**src/rtl/bcd_to_bin_seq.sv**
```systemverilog
// Sequential packed-BCD to binary converter: one digit per clock, most significant first.
// Valid/ready on both sides, one conversion in flight, flags any nybble above 9.
module bcd_to_bin_seq #(
   parameter int unsigned N = 8,
   parameter int unsigned W = 27
) (
   input  logic             rst,
   input  logic             clk,
   input  logic             in_valid,
   output logic             in_ready,
   input  logic [4*N-1:0]   i,
   output logic             out_valid,
   input  logic             out_ready,
   output logic [W-1:0]     o,
   output logic             err
);

   localparam int unsigned BW = 4 * N;
   localparam int unsigned CW = $clog2(N + 1);

   typedef enum logic [1:0] {
      S_IDLE = 2'd0,
      S_CONV = 2'd1,
      S_DONE = 2'd2
   } state_t;

   state_t          r_state;
   state_t          w_state_nxt;
   logic            r_in_ready;
   logic            r_out_valid;
   logic            w_in_ready_nxt;
   logic            w_out_valid_nxt;
   logic [BW-1:0]   r_sr;
   logic [CW-1:0]   r_cnt;
   logic [W-1:0]    r_acc;
   logic            r_err;
   logic [3:0]      w_digit;
   logic            w_accept;

   assign w_accept = in_valid & r_in_ready & (r_state == S_IDLE);
   assign w_digit  = r_sr[BW-1 -: 4];

   // State register; handshake flags are registered decodes of the next state
   always_ff @(posedge clk or posedge rst) begin
      if (rst) begin
         r_state     <= S_IDLE;
         r_in_ready  <= 1'b0;
         r_out_valid <= 1'b0;
      end else begin
         r_state     <= w_state_nxt;
         r_in_ready  <= w_in_ready_nxt;
         r_out_valid <= w_out_valid_nxt;
      end
   end

   // Next-state logic
   always_comb begin
      w_state_nxt = r_state;
      case (r_state)
         S_IDLE:  if (w_accept)           w_state_nxt = S_CONV;
         S_CONV:  if (r_cnt == CW'(1))    w_state_nxt = S_DONE;
         S_DONE:  if (out_ready)          w_state_nxt = S_IDLE;
         default:                         w_state_nxt = S_IDLE;
      endcase
   end

   // Output decode
   always_comb begin
      w_in_ready_nxt  = 1'b0;
      w_out_valid_nxt = 1'b0;
      if (w_state_nxt == S_IDLE) w_in_ready_nxt  = 1'b1;
      if (w_state_nxt == S_DONE) w_out_valid_nxt = 1'b1;
   end

   // Datapath: acc*10 + digit via shift-add, wrapping at W bits
   always_ff @(posedge clk or posedge rst) begin
      if (rst) begin
         r_sr  <= '0;
         r_cnt <= '0;
         r_acc <= '0;
         r_err <= 1'b0;
      end else begin
         case (r_state)
            S_IDLE: begin
               if (w_accept) begin
                  r_sr  <= i;
                  r_cnt <= CW'(N);
                  r_acc <= '0;
                  r_err <= 1'b0;
               end
            end
            S_CONV: begin
               r_acc <= (r_acc << 3) + (r_acc << 1) + W'(w_digit);
               r_err <= r_err | (w_digit > 4'd9);
               r_sr  <= {r_sr[BW-5:0], 4'h0};
               r_cnt <= r_cnt - CW'(1);
            end
            default: ;
         endcase
      end
   end

   assign in_ready  = r_in_ready;
   assign out_valid = r_out_valid;
   assign o         = r_acc;
   assign err       = r_err;

endmodule

```
**config.mk**
```make
export PLATFORM = asap7
export DESIGN_NAME = bcd_to_bin_seq
export DESIGN_NICKNAME = d
export VERILOG_FILES = /design/src/rtl/bcd_to_bin_seq.sv
export SDC_FILE = /design/constraint.sdc
export NUM_CORES = 1
export LEC_CHECK = 0
export BUFFER_PORTS_ARGS = -buffer_cell BUFx2_ASAP7_75t_R
export CAP_MARGIN = 5
export CORE_MARGIN = 3
export CORE_UTILIZATION = 49
export CORNER = TC
export DETAILED_ROUTE_END_ITERATION = 10
export HOLD_SLACK_MARGIN = 12.0
export PLACE_DENSITY = 0.73
export SYNTH_ARGS = -nofsm -noshare
export SYNTH_HDL_FRONTEND = slang
export SYNTH_SLANG_ARGS = --single-unit
```
**constraint.sdc**
```tcl
# times in ps, capacitances in fF
create_clock -name clk -period 450 [get_ports clk]
set_input_delay 90 -clock clk [delete_from_list [all_inputs] [get_ports clk]]
set_output_delay 90 -clock clk [all_outputs]
set_load 2 [all_outputs]
```
; ---- Word level (Yosys, flattened, before mapping)
; Cells that the tools add are included.
[totals]
ff_bits = 68
latchBits = 0
ramBits = 0
rom_bits = 0
in_bits = 36
output_inout_bits = 30
wordCells = 37
memories = 0
[op_classes]
addsub = 3
mul = 0
div = 0
magnitude_cmp = 1
eq_ne = 5
shifts = 0
mux = 14
bitwise_logic = 3
n_reduce_logical = 4
[ops]
columns = op, n
row1 = $pmux W32 S2, 1
row2 = $pmux W27 S2, 1
row3 = $mux W32, 1
row4 = $add A27 B27 Y27, 1
row5 = $add A27 B4 Y27, 1
row6 = $mux W27, 1
row7 = $pmux W4 S2, 1
row8 = $mux W2, 3
row9 = $pmux W2 S3, 1
row10 = $eq A2 B2 Y1 const B, 2
row11 = $eq A4 B1 Y1 const B, 1
row12 = $gt A4 B4 Y1 const B, 1
row13 = $logic_not A2 Y1, 2
row14 = $mux W4, 1
row15 = $sub A4 B1 Y4 const B, 1
row16 = $mux W1, 3
row17 = $and A1 B1 Y1, 2
row18 = $eq A2 B1 Y1 const B, 1
row19 = $ne A2 B2 Y1 const B, 1
row20 = $pmux W1 S2, 1
row21 = $reduce_and A2 Y1, 1
row22 = $reduce_bool A2 Y1, 1
row23 = $or A1 B1 Y1, 1

; ---- Longest topological paths before layout
; Gate-level depths: netlist of run 1.
[depth]
word_depth = 6
mapped_depth = 12
depth_no_buf = 11

; ---- Least setup slack after synthesis of run 1
; OpenSTA, ideal clock, no wires.
[synth_path]
kind = register to register
start = register r_acc[2] (netlist: o[2])
end = register r_acc[24] (netlist: o[24])
setup_ps = 28.3
t_arrival_ps = 468.1
required_time_ps = 421.7
path_slack_ps = -46.5
path_stages_with_launch = 11
n_path_buf = 0
period_less_slack_ps = 496.5
path_cell_list = DFFASRHQNx1 FAx1 FAx1 MAJx2 OA211x2 AO211x2 OA221x2 OR5x1 OA211x2 XOR2x2 OAI21x1
[synth_between]
elab_chain_cells = 3
[synth_rtl]
columns = element, line_no
row1 = from (decl), 35  ; logic [W-1:0] r_acc;
row2 = from (signal assigned), 93  ; r_acc <= (r_acc << 3) + (r_acc << 1) + W'(w_digit);
row3 = $add A27 B27 Y27, 93
row4 = $add A27 B4 Y27, 93
row5 = $pmux W27 S2, 83  ; case (r_state)
; No other way between the ends.
; A chain may end at the register's enable or synchronous reset.

; ---- Final worst setup path of run 1
[layout_path]
start = register r_acc[0] (netlist: o[0])
end = register r_acc[24] (netlist: o[24])
; The elaborated chain is that of the path after synthesis.

==> metrics, run 1 <==
I/O pins 66; FF-to-FF Start o[0]; Initial DRT Pass Iterations 4; Startpoint Class register; WL final ~1800 um; Post-synth top flop DFFASRHQNx1; global route total overflow 0; ANT cells 0; Hold Crit Depth 2; clock sinks 67; average vias per placed instance ~7; CP peak stage delay roughly 70 ps; top cells by instance count after synthesis INVx1 (73), DFFASRHQNx1 (67), NOR2x1 (58); FF-to-FF path depth 11; CP Capture Type register; Synth Register Bits between 60 and 70; share of cells above drive strength 1 0.367; setup_tns 0 ps; Maximum Capacitance Violations 0; slew margin rel. 0.329; worst-margin pin slew 215 ps; Die Span X between 15 and 20 um; CP max stage cell DFFASRHQNx1; crit-path cells FAx1 -> BUFx3 -> FAx1 -> MAJx2 -> OA211x2 -> AO211x2 -> OA221x2 -> OR5x1 -> OA211x2 -> XOR2x2 -> OAI21x1; Post-synth ARST share 1.00; worst-skew pair later-pin latency between 60 and 70 ps; clock period minus worst slack around 450 ps; most common cell in the netlist INVx1; Die Span Y between 15 and 20 um; global-route wire length before repair 2860 um; synth top area cells DFFASRHQNx1 (31%), XNOR2x2 (11%), NOR2x1 (6.2%); via count between 5000 and 6000; Worst Setup SP o[0]; nets 793; Tcrit/Tclk final 0.997; Synth-to-Final Area Change 14.1%; Syn. warnings 1; synthesized area 81.7 sq um; Mean Syn Cell Area around 0.13 sq um; port bufs 65; RSZ-0062 raised after global routing yes; CP Max Fanout 4; Initial DRC Count about 180; Final setup viols 0; drc violations 0; starting density of the core 0.512; critical path type reg2reg; run status finished clean; post-synth top area share 0.311; clock-pin slew on the worst setup and hold paths around 25 ps; post-DR wirelength/cell roughly 2.1 um; CTS tree done; CTS Buffer Depth 2; FILL cells approximately 890; Core ar. around 160 sq um; final hold vios 0; Synth cell types between 40 and 50; largest net degree at the start of global routing 68; Pins Over Slew Limit 0; ANT nets after route 0; count of mapped cells out of synthesis slightly above 600; number of global-route vias before repair 5610; clock root cell BUFx4; Post-Place Cells ~830; deepest level of the CTS H-tree 3; CP Data Required Time about 500 ps; # hold bufs at CTS 0; Tot GR Track Use 0.0601; row count 46; CTS Buf Count 9; min-delay src i[1]; fmax about 2.2 GHz; hpwl dp approximately 1300 um; Layout Skew ~4.2 ps; worst hold-check path type in2reg; Yosys top cell by area DFFASRHQNx1; final cell count without fillers between 800 and 900; CP Data Arrival Time ~500 ps; gpl congestion 0.562; Seq/Total Area, Yosys 0.311; DIE AREA 358 sq um
cell families after synthesis:
group,count (synthesis),share of synthesized area
other cells,1,0.000535
compound gates,127,0.187
simple gates,214,0.235
xor+xnor,77,0.152
fa+ha+maj,17,0.0291
buf+inv,116,0.0853
flops,67,0.311
cell usage in the layout, fill, tap and decap left out, types with 2 or more instances in the layout:
cell	count
OAI21x1	24
AO21x1	28
INVx2	2
BUFx2	66
FAx1	2
NOR2x1	57
OA211x2	10
TIEHIx1	67
INVx3	2
NAND3x1	2
AND4x1	5
XNOR2x1	2
OR4x1	9
OR2x2	16
INVx1	72
AO221x1	29
AND3x1	13
AND2x2	22
AOI21x1	3
DFFASRHQNx1	67
MAJx2	15
BUFx3	35
NAND2x1	30
OR5x1	2
INVx5	2
XOR2x2	18
XNOR2x2	56
BUFx4	9
OA21x2	17
OR3x1	55
OA22x2	3
OAI22x1	6
layer usage:
| layer | global-route usage | part of all wire | wire length, um |
|---|---|---|---|
| M6 | 0 | 0 | 0 |
| M4 | 0.0226 | 0.11 | 199 |
| M3 | 0.116 | 0.48 | 855 |
| M5 | 0.0263 | 0.056 | 101 |
| M2 | 0.129 | 0.36 | 639 |
| M7 | 0 | 0 | 0 |
timing repair:
action,4_1_cts,5_1_grt
pin swaps,1,3
setup buffers,2,2
cloned,0,0
resized for setup,0,1
setup endpoints to repair,2,4
final cells by class:
type | count | area [sq um] | area share
Clock buffer | 11 | 1.20 | 0.0128
Tap cell | 92 | 2.68 | 0.0288
Timing Repair Buffer | 101 | 7.95 | 0.0853
Clock inverter | 5 | 0.437 | 0.00469
Sequential cell | 67 | 25.4 | 0.273
Tie cell | 67 | 2.93 | 0.0314
Inverter | 74 | 3.27 | 0.0350
Multi-Input combinational cell | 435 | 49.3 | 0.529
critical path: cells and delay by family, from the launching register on:
family / cells / cell delay [ps]
compound gates: 5 / 145
fa+ha+maj: 3 / 119
flops: 1 / 70
simple gates: 1 / 37
buf+inv: 1 / 28
xor+xnor: 1 / 28
registers in the layout (all words and copies together), names as in the netlist:
signal     cells
r_cnt          4
r_state        1
o             27
out_valid      1
in_ready       1
r_sr          32
err            1
worst paths after layout:
check                          end  slack (ps)
setup / recovery             o[24]           1
min in group asynchronous  r_sr[2]          54
hold reg to reg               o[0]          58
max in group asynchronous    o[26]         351
setup reg to reg             o[24]           1
hold / removal             r_sr[1]          43
metrics by stage:
step / cell area (sq um) / utilization / hold slack (ps) / worst slack [ps]
final: 93.2 / 0.584 / 43.4 / 1.45
after global routing: 93.2 / 0.584 / 37.6 / -14.2
after CTS: 93.0 / 0.582 / 41.3 / 0.910
after detailed placement: 91.2 / 0.571 / 60.8 / -0.827
after global placement: 91.2 / 0.571 / 59.5 / 3.07
after floorplan: 84.6 / - / 56.7 / -31.7
Power of run 1 is not shown: default switching activity piles up to over one toggle a cycle in this logic, so the estimate is an artifact.
==> run 2: changes to the inputs <==
- CORE_UTILIZATION: 49 -> 52
- PLACE_DENSITY: 0.73 -> 0.76
==> run 2 against run 1 <==
  * Via count is 0.48% higher
  * Register-to-register slack about the same
  * Die area down 4.0%
  * Global-route usage is 0.11 points higher
  * Count of clock-buffer cells in the layout stayed put
  * Worst setup slack got worse by 0.15 ps
  * Cell area rose by 0.25%
  * Non-clock buffer count grew 2
  * Routed wire length down 1.8%
  * Critical path type unchanged
==> metrics, run 2 (synthesized netlist as in run 1, its figures left out) <==
run status finished clean (unchanged); worst-skew pair later-pin latency 64 ps (was 63 ps); CTS tree done (unchanged); Initial DRT Pass Iterations 4 (unchanged); final cell count without fillers 852 (unchanged); min-delay src i[0] (was i[1]); crit-path cells FAx1 -> BUFx3 -> FAx1 -> MAJx2 -> OA211x2 -> AO211x2 -> OA221x2 -> OR5x1 -> OA211x2 -> XOR2x2 -> OAI21x1 (unchanged); average vias per placed instance 7.07 (was 7.04); clock root cell BUFx4 (unchanged); Hold Crit Depth 2 (unchanged); max FFs per register 32 (unchanged); ANT cells 0 (unchanged); critical path type reg2reg (unchanged); FF+latch area 25.4 sq um (unchanged); slew margin rel. 0.450 (was 0.329); post-DR wirelength/cell 2.07 um (was 2.11 um); WL final 1760 um (was 1800 um); share of cells above drive strength 1 0.369 (was 0.367); final hold vios 0 (unchanged); worst-margin pin slew 176 ps (was 215 ps); WL M4 215 um (was 199 um); I/O pins 66 (unchanged); FF-to-FF path depth 11 (unchanged); CP Capture Type register (unchanged); setup_tns 0 ps (unchanged); fmax 2.23 GHz (about the same); RSZ-0062 raised after global routing yes (unchanged); FILL cells 808 (was 886); Tot GR Track Use 0.0612 (was 0.0601); CP Data Required Time 493 ps (about the same); deepest level of the CTS H-tree 3 (unchanged); M3 WL 830 um (was 855 um); Tcrit/Tclk final 0.997 (about the same); Hold Path Sink r_sr[0] (was r_sr[1]); clock period minus worst slack 449 ps (about the same); area of the multi-input gates 49.3 sq um (unchanged); Startpoint Class register (unchanged); starting density of the core 0.539 (was 0.512); number of global-route vias before repair 5526 (was 5610); drc violations 0 (unchanged); Post-Place Cells 832 (unchanged); most common cell after layout, fill and taps aside INVx1 (unchanged); largest net degree at the start of global routing 63 (was 68); # hold bufs at CTS 0 (unchanged); Maximum Capacitance Violations 0 (unchanged); ANT nets after route 0 (unchanged); Biggest register r_sr (unchanged); CTS Buf Count 9 (unchanged); Synth-to-Final Area Change 14.4% (was 14.1%); final core occ 0.616 (was 0.584); clock-pin slew on the worst setup and hold paths 23 ps (was 25 ps); CP Max Fanout 4 (unchanged); nets 795 (was 793); CP max stage cell DFFASRHQNx1 (unchanged); hpwl dp 1370 um (was 1340 um); CP Data Arrival Time 492 ps (was 491 ps); Initial DRC Count 211 (was 175); worst hold-check path type in2reg (unchanged); Die Span X 18.5 um (was 18.9 um); global route total overflow 0 (unchanged); global-route wire length before repair 2780 um (was 2860 um); Pins Over Slew Limit 0 (unchanged); wl on M2 607 um (was 639 um); Final setup viols 0 (unchanged); most frequent cells in the layout INVx1 (72), DFFASRHQNx1 (67), TIEHIx1 (67), BUFx2 (66), NOR2x1 (57) (unchanged); Reg-to-Reg End o[24] (unchanged); via count 6024 (was 5995); FF-to-FF Start o[0] (unchanged); CP peak stage delay 70 ps (about the same); CTS Buffer Depth 2 (unchanged); DIE AREA 343 sq um (was 358 sq um); Layout Skew 4.31 ps (was 4.16 ps); gpl congestion 0.567 (was 0.562); Core ar. 152 sq um (was 160 sq um); setup slack, reg-to-reg 1 ps (about the same); port bufs 65 (unchanged); clock sinks 67 (unchanged); WHS 43.7 ps (was 43.4 ps); row count 45 (was 46); Die Span Y 18.5 um (was 18.9 um)
-- run 2: changes by cell type in the layout (fill, tap and decap cells not counted) --
cell and change:
BUFx6f +2, INVx3 +1, INVx6 +1, INVx5 -1
INVx4 -1
-- run 2: cell type report --
| type | count | share of cell area |
|---|---|---|
| tie cells | 67 | 0.0314 |
| inverters | 74 | 0.0350 |
| multi-input cells | 435 | 0.528 |
| repair buffers | 103 | 0.0882 |
| flip-flops and latches | 67 | 0.272 |
| clock buffers | 11 | 0.0128 |
| clock inverters | 5 | 0.00468 |
| well taps | 90 | 0.0281 |
-- run 2: critical path: cells and delay by family (launching register included) --
| family | cells | cell delay (ps) |
|---|---|---|
| AOI/OAI and AO/OA | 5 | 146 |
| xor gates and xnor gates | 1 | 28 |
| adders and majority gates | 3 | 118 |
| buffers and inverters | 1 | 27 |
| DFF | 1 | 70 |
| and+or+nand+nor | 1 | 38 |
-- run 2: stage by stage --
step / area, sq um / setup WS [ps]
2_1_floorplan: 84.6 / -31.7
3_3_place_gp: 91.4 / 1.91
3_5_place_dp: 91.4 / -4.76
4_1_cts: 93.2 / -1.74
5_1_grt: 93.4 / -11.3
6_report: 93.4 / 1.31
-- run 2: how the worst max path moves through the flow --
stage,startpoint,end,cells after the start
2_1_floorplan,o[2],o[24],10
3_3_place_gp,o[0],o[24],12
3_5_place_dp,o[0],o[24],12
4_1_cts,o[0],o[24],11
5_1_grt,o[0],o[24],11
6_report,o[0],o[24],11
-- run 2: repair_timing --
| action | CTS | global route |
|---|---|---|
| setup endpoints to repair | 2 | 4 |
| pin swaps | 1 | 4 |
| gates cloned | 0 | 0 |
| setup buffers | 1 | 3 |
| resized for setup | 1 | 0 |
-- run 2: per-layer routing --
layer / GRT usage / vias up / part of all wire
M3: 0.117 / 377 / 0.47
M2: 0.131 / 3279 / 0.34
M4: 0.0230 / 78 / 0.12
M1: - / 2282 / -
M7: 0 / - / 0.0011
M6: 0 / 4 / 0
M5: 0.0285 / 4 / 0.061
Power of run 2 is left out for the same reason.
==> run 3: changes to the inputs <==
--- a/config.mk
+++ b/config.mk
@@ -13,2 +13,3 @@
 export DETAILED_ROUTE_END_ITERATION = 10
+export GPL_TIMING_DRIVEN = 0
 export HOLD_SLACK_MARGIN = 12.0
==> constraint.sdc (replaced) <==
# times in ps, capacitances in fF
create_clock -name clk -period 450 [get_ports clk]
set_input_delay 45 -clock clk [delete_from_list [all_inputs] [get_ports clk]]
set_output_delay 45 -clock clk [all_outputs]
set_load 2 [all_outputs]
==> run 3 against run 2 <==
  * The run now ends with negative setup slack unresolved
  * Critical endpoint unchanged
  * Cell area is 4.9% higher
  * Sequential share of layout area decreased by 1.3 points
  * Non-clock buffer count rose by 54
  * Utilization rose by 3.0 points
  * Clock skew fell by 0.27 ps
  * Final cell count is 6.2% higher
  * Die area unchanged
  * Hold slack worse by 27 ps
  * Critical path depth did not move
  * Register-to-register slack got worse by 13 ps
  * First-iteration DRC count fell by 24%
  * Sequential cell count is the same
  * Highest routed layer is now M5
==> metrics, run 3 (synthesized netlist as in run 1, its figures left out) <==
worst hold-check path type in2reg (unchanged); average vias per placed instance 7.03 (was 7.07); Hold Crit Depth 3 (was 2); FF-to-FF path depth 11 (unchanged); global-route wire length before repair 2930 um (was 2780 um); Core ar. 152 sq um (unchanged); Initial DRC Count 160 (was 211); via count 6365 (was 6024); clock root cell BUFx4 (unchanged); I/O pins 66 (unchanged); ANT cells 0 (unchanged); row count 45 (unchanged); FILL cells 812 (was 808); port bufs 65 (unchanged); run status complete, but fails checks (was finished clean); CP Capture Type register (unchanged); gpl congestion 0.572 (was 0.567); Startpoint Class register (unchanged); global route total overflow 0 (unchanged); Post-Place Cells 842 (was 832); CP Max Fanout 4 (unchanged); Die Span Y 18.5 um (unchanged); most frequent cells in the layout BUFx2 (129), INVx1 (72), DFFASRHQNx1 (67), TIEHIx1 (67), NOR2x1 (57) (was INVx1 (72), DFFASRHQNx1 (67), TIEHIx1 (67), BUFx2 (66), NOR2x1 (57)); Pins Over Slew Limit 0 (unchanged); clock-pin slew on the worst setup and hold paths 23 ps (about the same); deepest level of the CTS H-tree 3 (unchanged); Tcrit/Tclk final 1.03 (was 0.997); DIE AREA 343 sq um (unchanged); Die Span X 18.5 um (unchanged); hpwl dp 1440 um (was 1370 um); CTS tree done (unchanged); final hold vios 0 (unchanged); Biggest register r_sr (unchanged); WL final 1870 um (was 1760 um); Final setup viols 4 (was 0); Initial DRT Pass Iterations 4 (unchanged); max FFs per register 32 (unchanged); critical path type reg2reg (unchanged); largest net degree at the start of global routing 27 (was 63); violated checks negative setup slack; slew margin rel. 0.652 (was 0.450); Reg-to-Reg End o[24] (unchanged); most common cell after layout, fill and taps aside BUFx2 (was INVx1); final cell count without fillers 905 (was 852); worst-margin pin slew 111 ps (was 176 ps); CTS Buf Count 9 (unchanged); setup slack, reg-to-reg -12 ps (was 1 ps); Tot GR Track Use 0.0647 (was 0.0612); ANT nets after route 0 (unchanged); clock sinks 67 (unchanged); starting density of the core 0.539 (unchanged); CP Data Required Time 493 ps (about the same); FF-to-FF Start o[0] (unchanged); CTS Buffer Depth 2 (unchanged); CP Data Arrival Time 505 ps (was 492 ps); drc violations 0 (unchanged); setup ws final -12.0 ps (was 1.31 ps); Hold Path Sink r_sr[3] (was r_sr[0]); Synth-to-Final Area Change 20.0% (was 14.4%); RSZ-0062 raised after global routing yes (unchanged); post-DR wirelength/cell 2.06 um (was 2.07 um); Layout Skew 4.04 ps (was 4.31 ps); min-delay src i[3] (was i[0]); dpl ws -60.8 ps (was -4.76 ps); share of cells above drive strength 1 0.410 (was 0.369); fmax 2.16 GHz (was 2.23 GHz); worst-skew pair later-pin latency 63 ps (was 64 ps); Maximum Capacitance Violations 0 (unchanged); number of global-route vias before repair 5970 (was 5526); nets 849 (was 795); clock period minus worst slack 462 ps (was 449 ps)
[run 3: cell count changes in the layout (fill, tap and decap cells not counted), sizes merged]
| cell | change |
|---|---|
| BUF | +55 |
| INV | -2 |
[run 3: layout make-up]
| class | count | area (sq um) | area share |
|---|---|---|---|
| plain buffers | 42 | 3.79 | 0.0387 |
| clock buffers | 12 | 1.40 | 0.0143 |
| clock inverters | 3 | 0.248 | 0.00253 |
| inverters | 74 | 3.27 | 0.0333 |
| multi-input cells | 435 | 49.3 | 0.503 |
| flip-flops and latches | 67 | 25.4 | 0.259 |
| well taps | 90 | 2.62 | 0.0268 |
| tie cells | 67 | 2.93 | 0.0299 |
| repair buffers | 115 | 9.04 | 0.0922 |
[run 3: timing repair]
action,4_1_cts,5_1_grt
pin swaps,6,6
endpoints found under the setup margin,7,4
gates resized for setup,3,0
hold endpoints to repair,50,0
setup buffers,10,5
hold buffers,33,0
[run 3: metal layers]
metal  track usage  up-vias  wire [um]
M2           0.136     3531        665
M3           0.132      386        921
M7               0        -          0
M1               -     2386          -
M4          0.0222       62        194
M5          0.0235        0         85
M6               0        0          0
[run 3: worst max path at each step]
stage,start,to,slack (ps),depth (start not counted)
6_report,o[0],o[24],-12,11
3_3_place_gp,o[2],o[24],-57,10
5_1_grt,o[0],o[24],-22,11
3_5_place_dp,o[2],o[24],-61,10
2_1_floorplan,o[2],o[24],-32,10
4_1_cts,o[2],o[24],-10,11
[run 3: metrics by stage]
step                area (sq um)  hold WS [ps]  setup TNS (ps)   util
finish                      98.0          16.7           -21.8  0.647
floorplan                   84.6          52.9           -81.3      -
detailed placement          92.5          59.0            -239  0.611
global route                98.0          12.7           -54.8  0.647
CTS                         97.6          14.2           -11.6  0.644
global placement            91.9          59.4            -213  0.607
[run 3: worst max-delay path, cell delays in order (launching register included)]
cell and delay, ps:
DFFASRHQNx1 73, FAx1 54, BUFx3 28, FAx1 29, MAJx2 38, OA211x2 34
AO211x2 30, OA221x2 38, OR5x1 38, OA211x2 37, XOR2x2 28, OAI21x1 12
Power of run 3 is left out for the same reason.
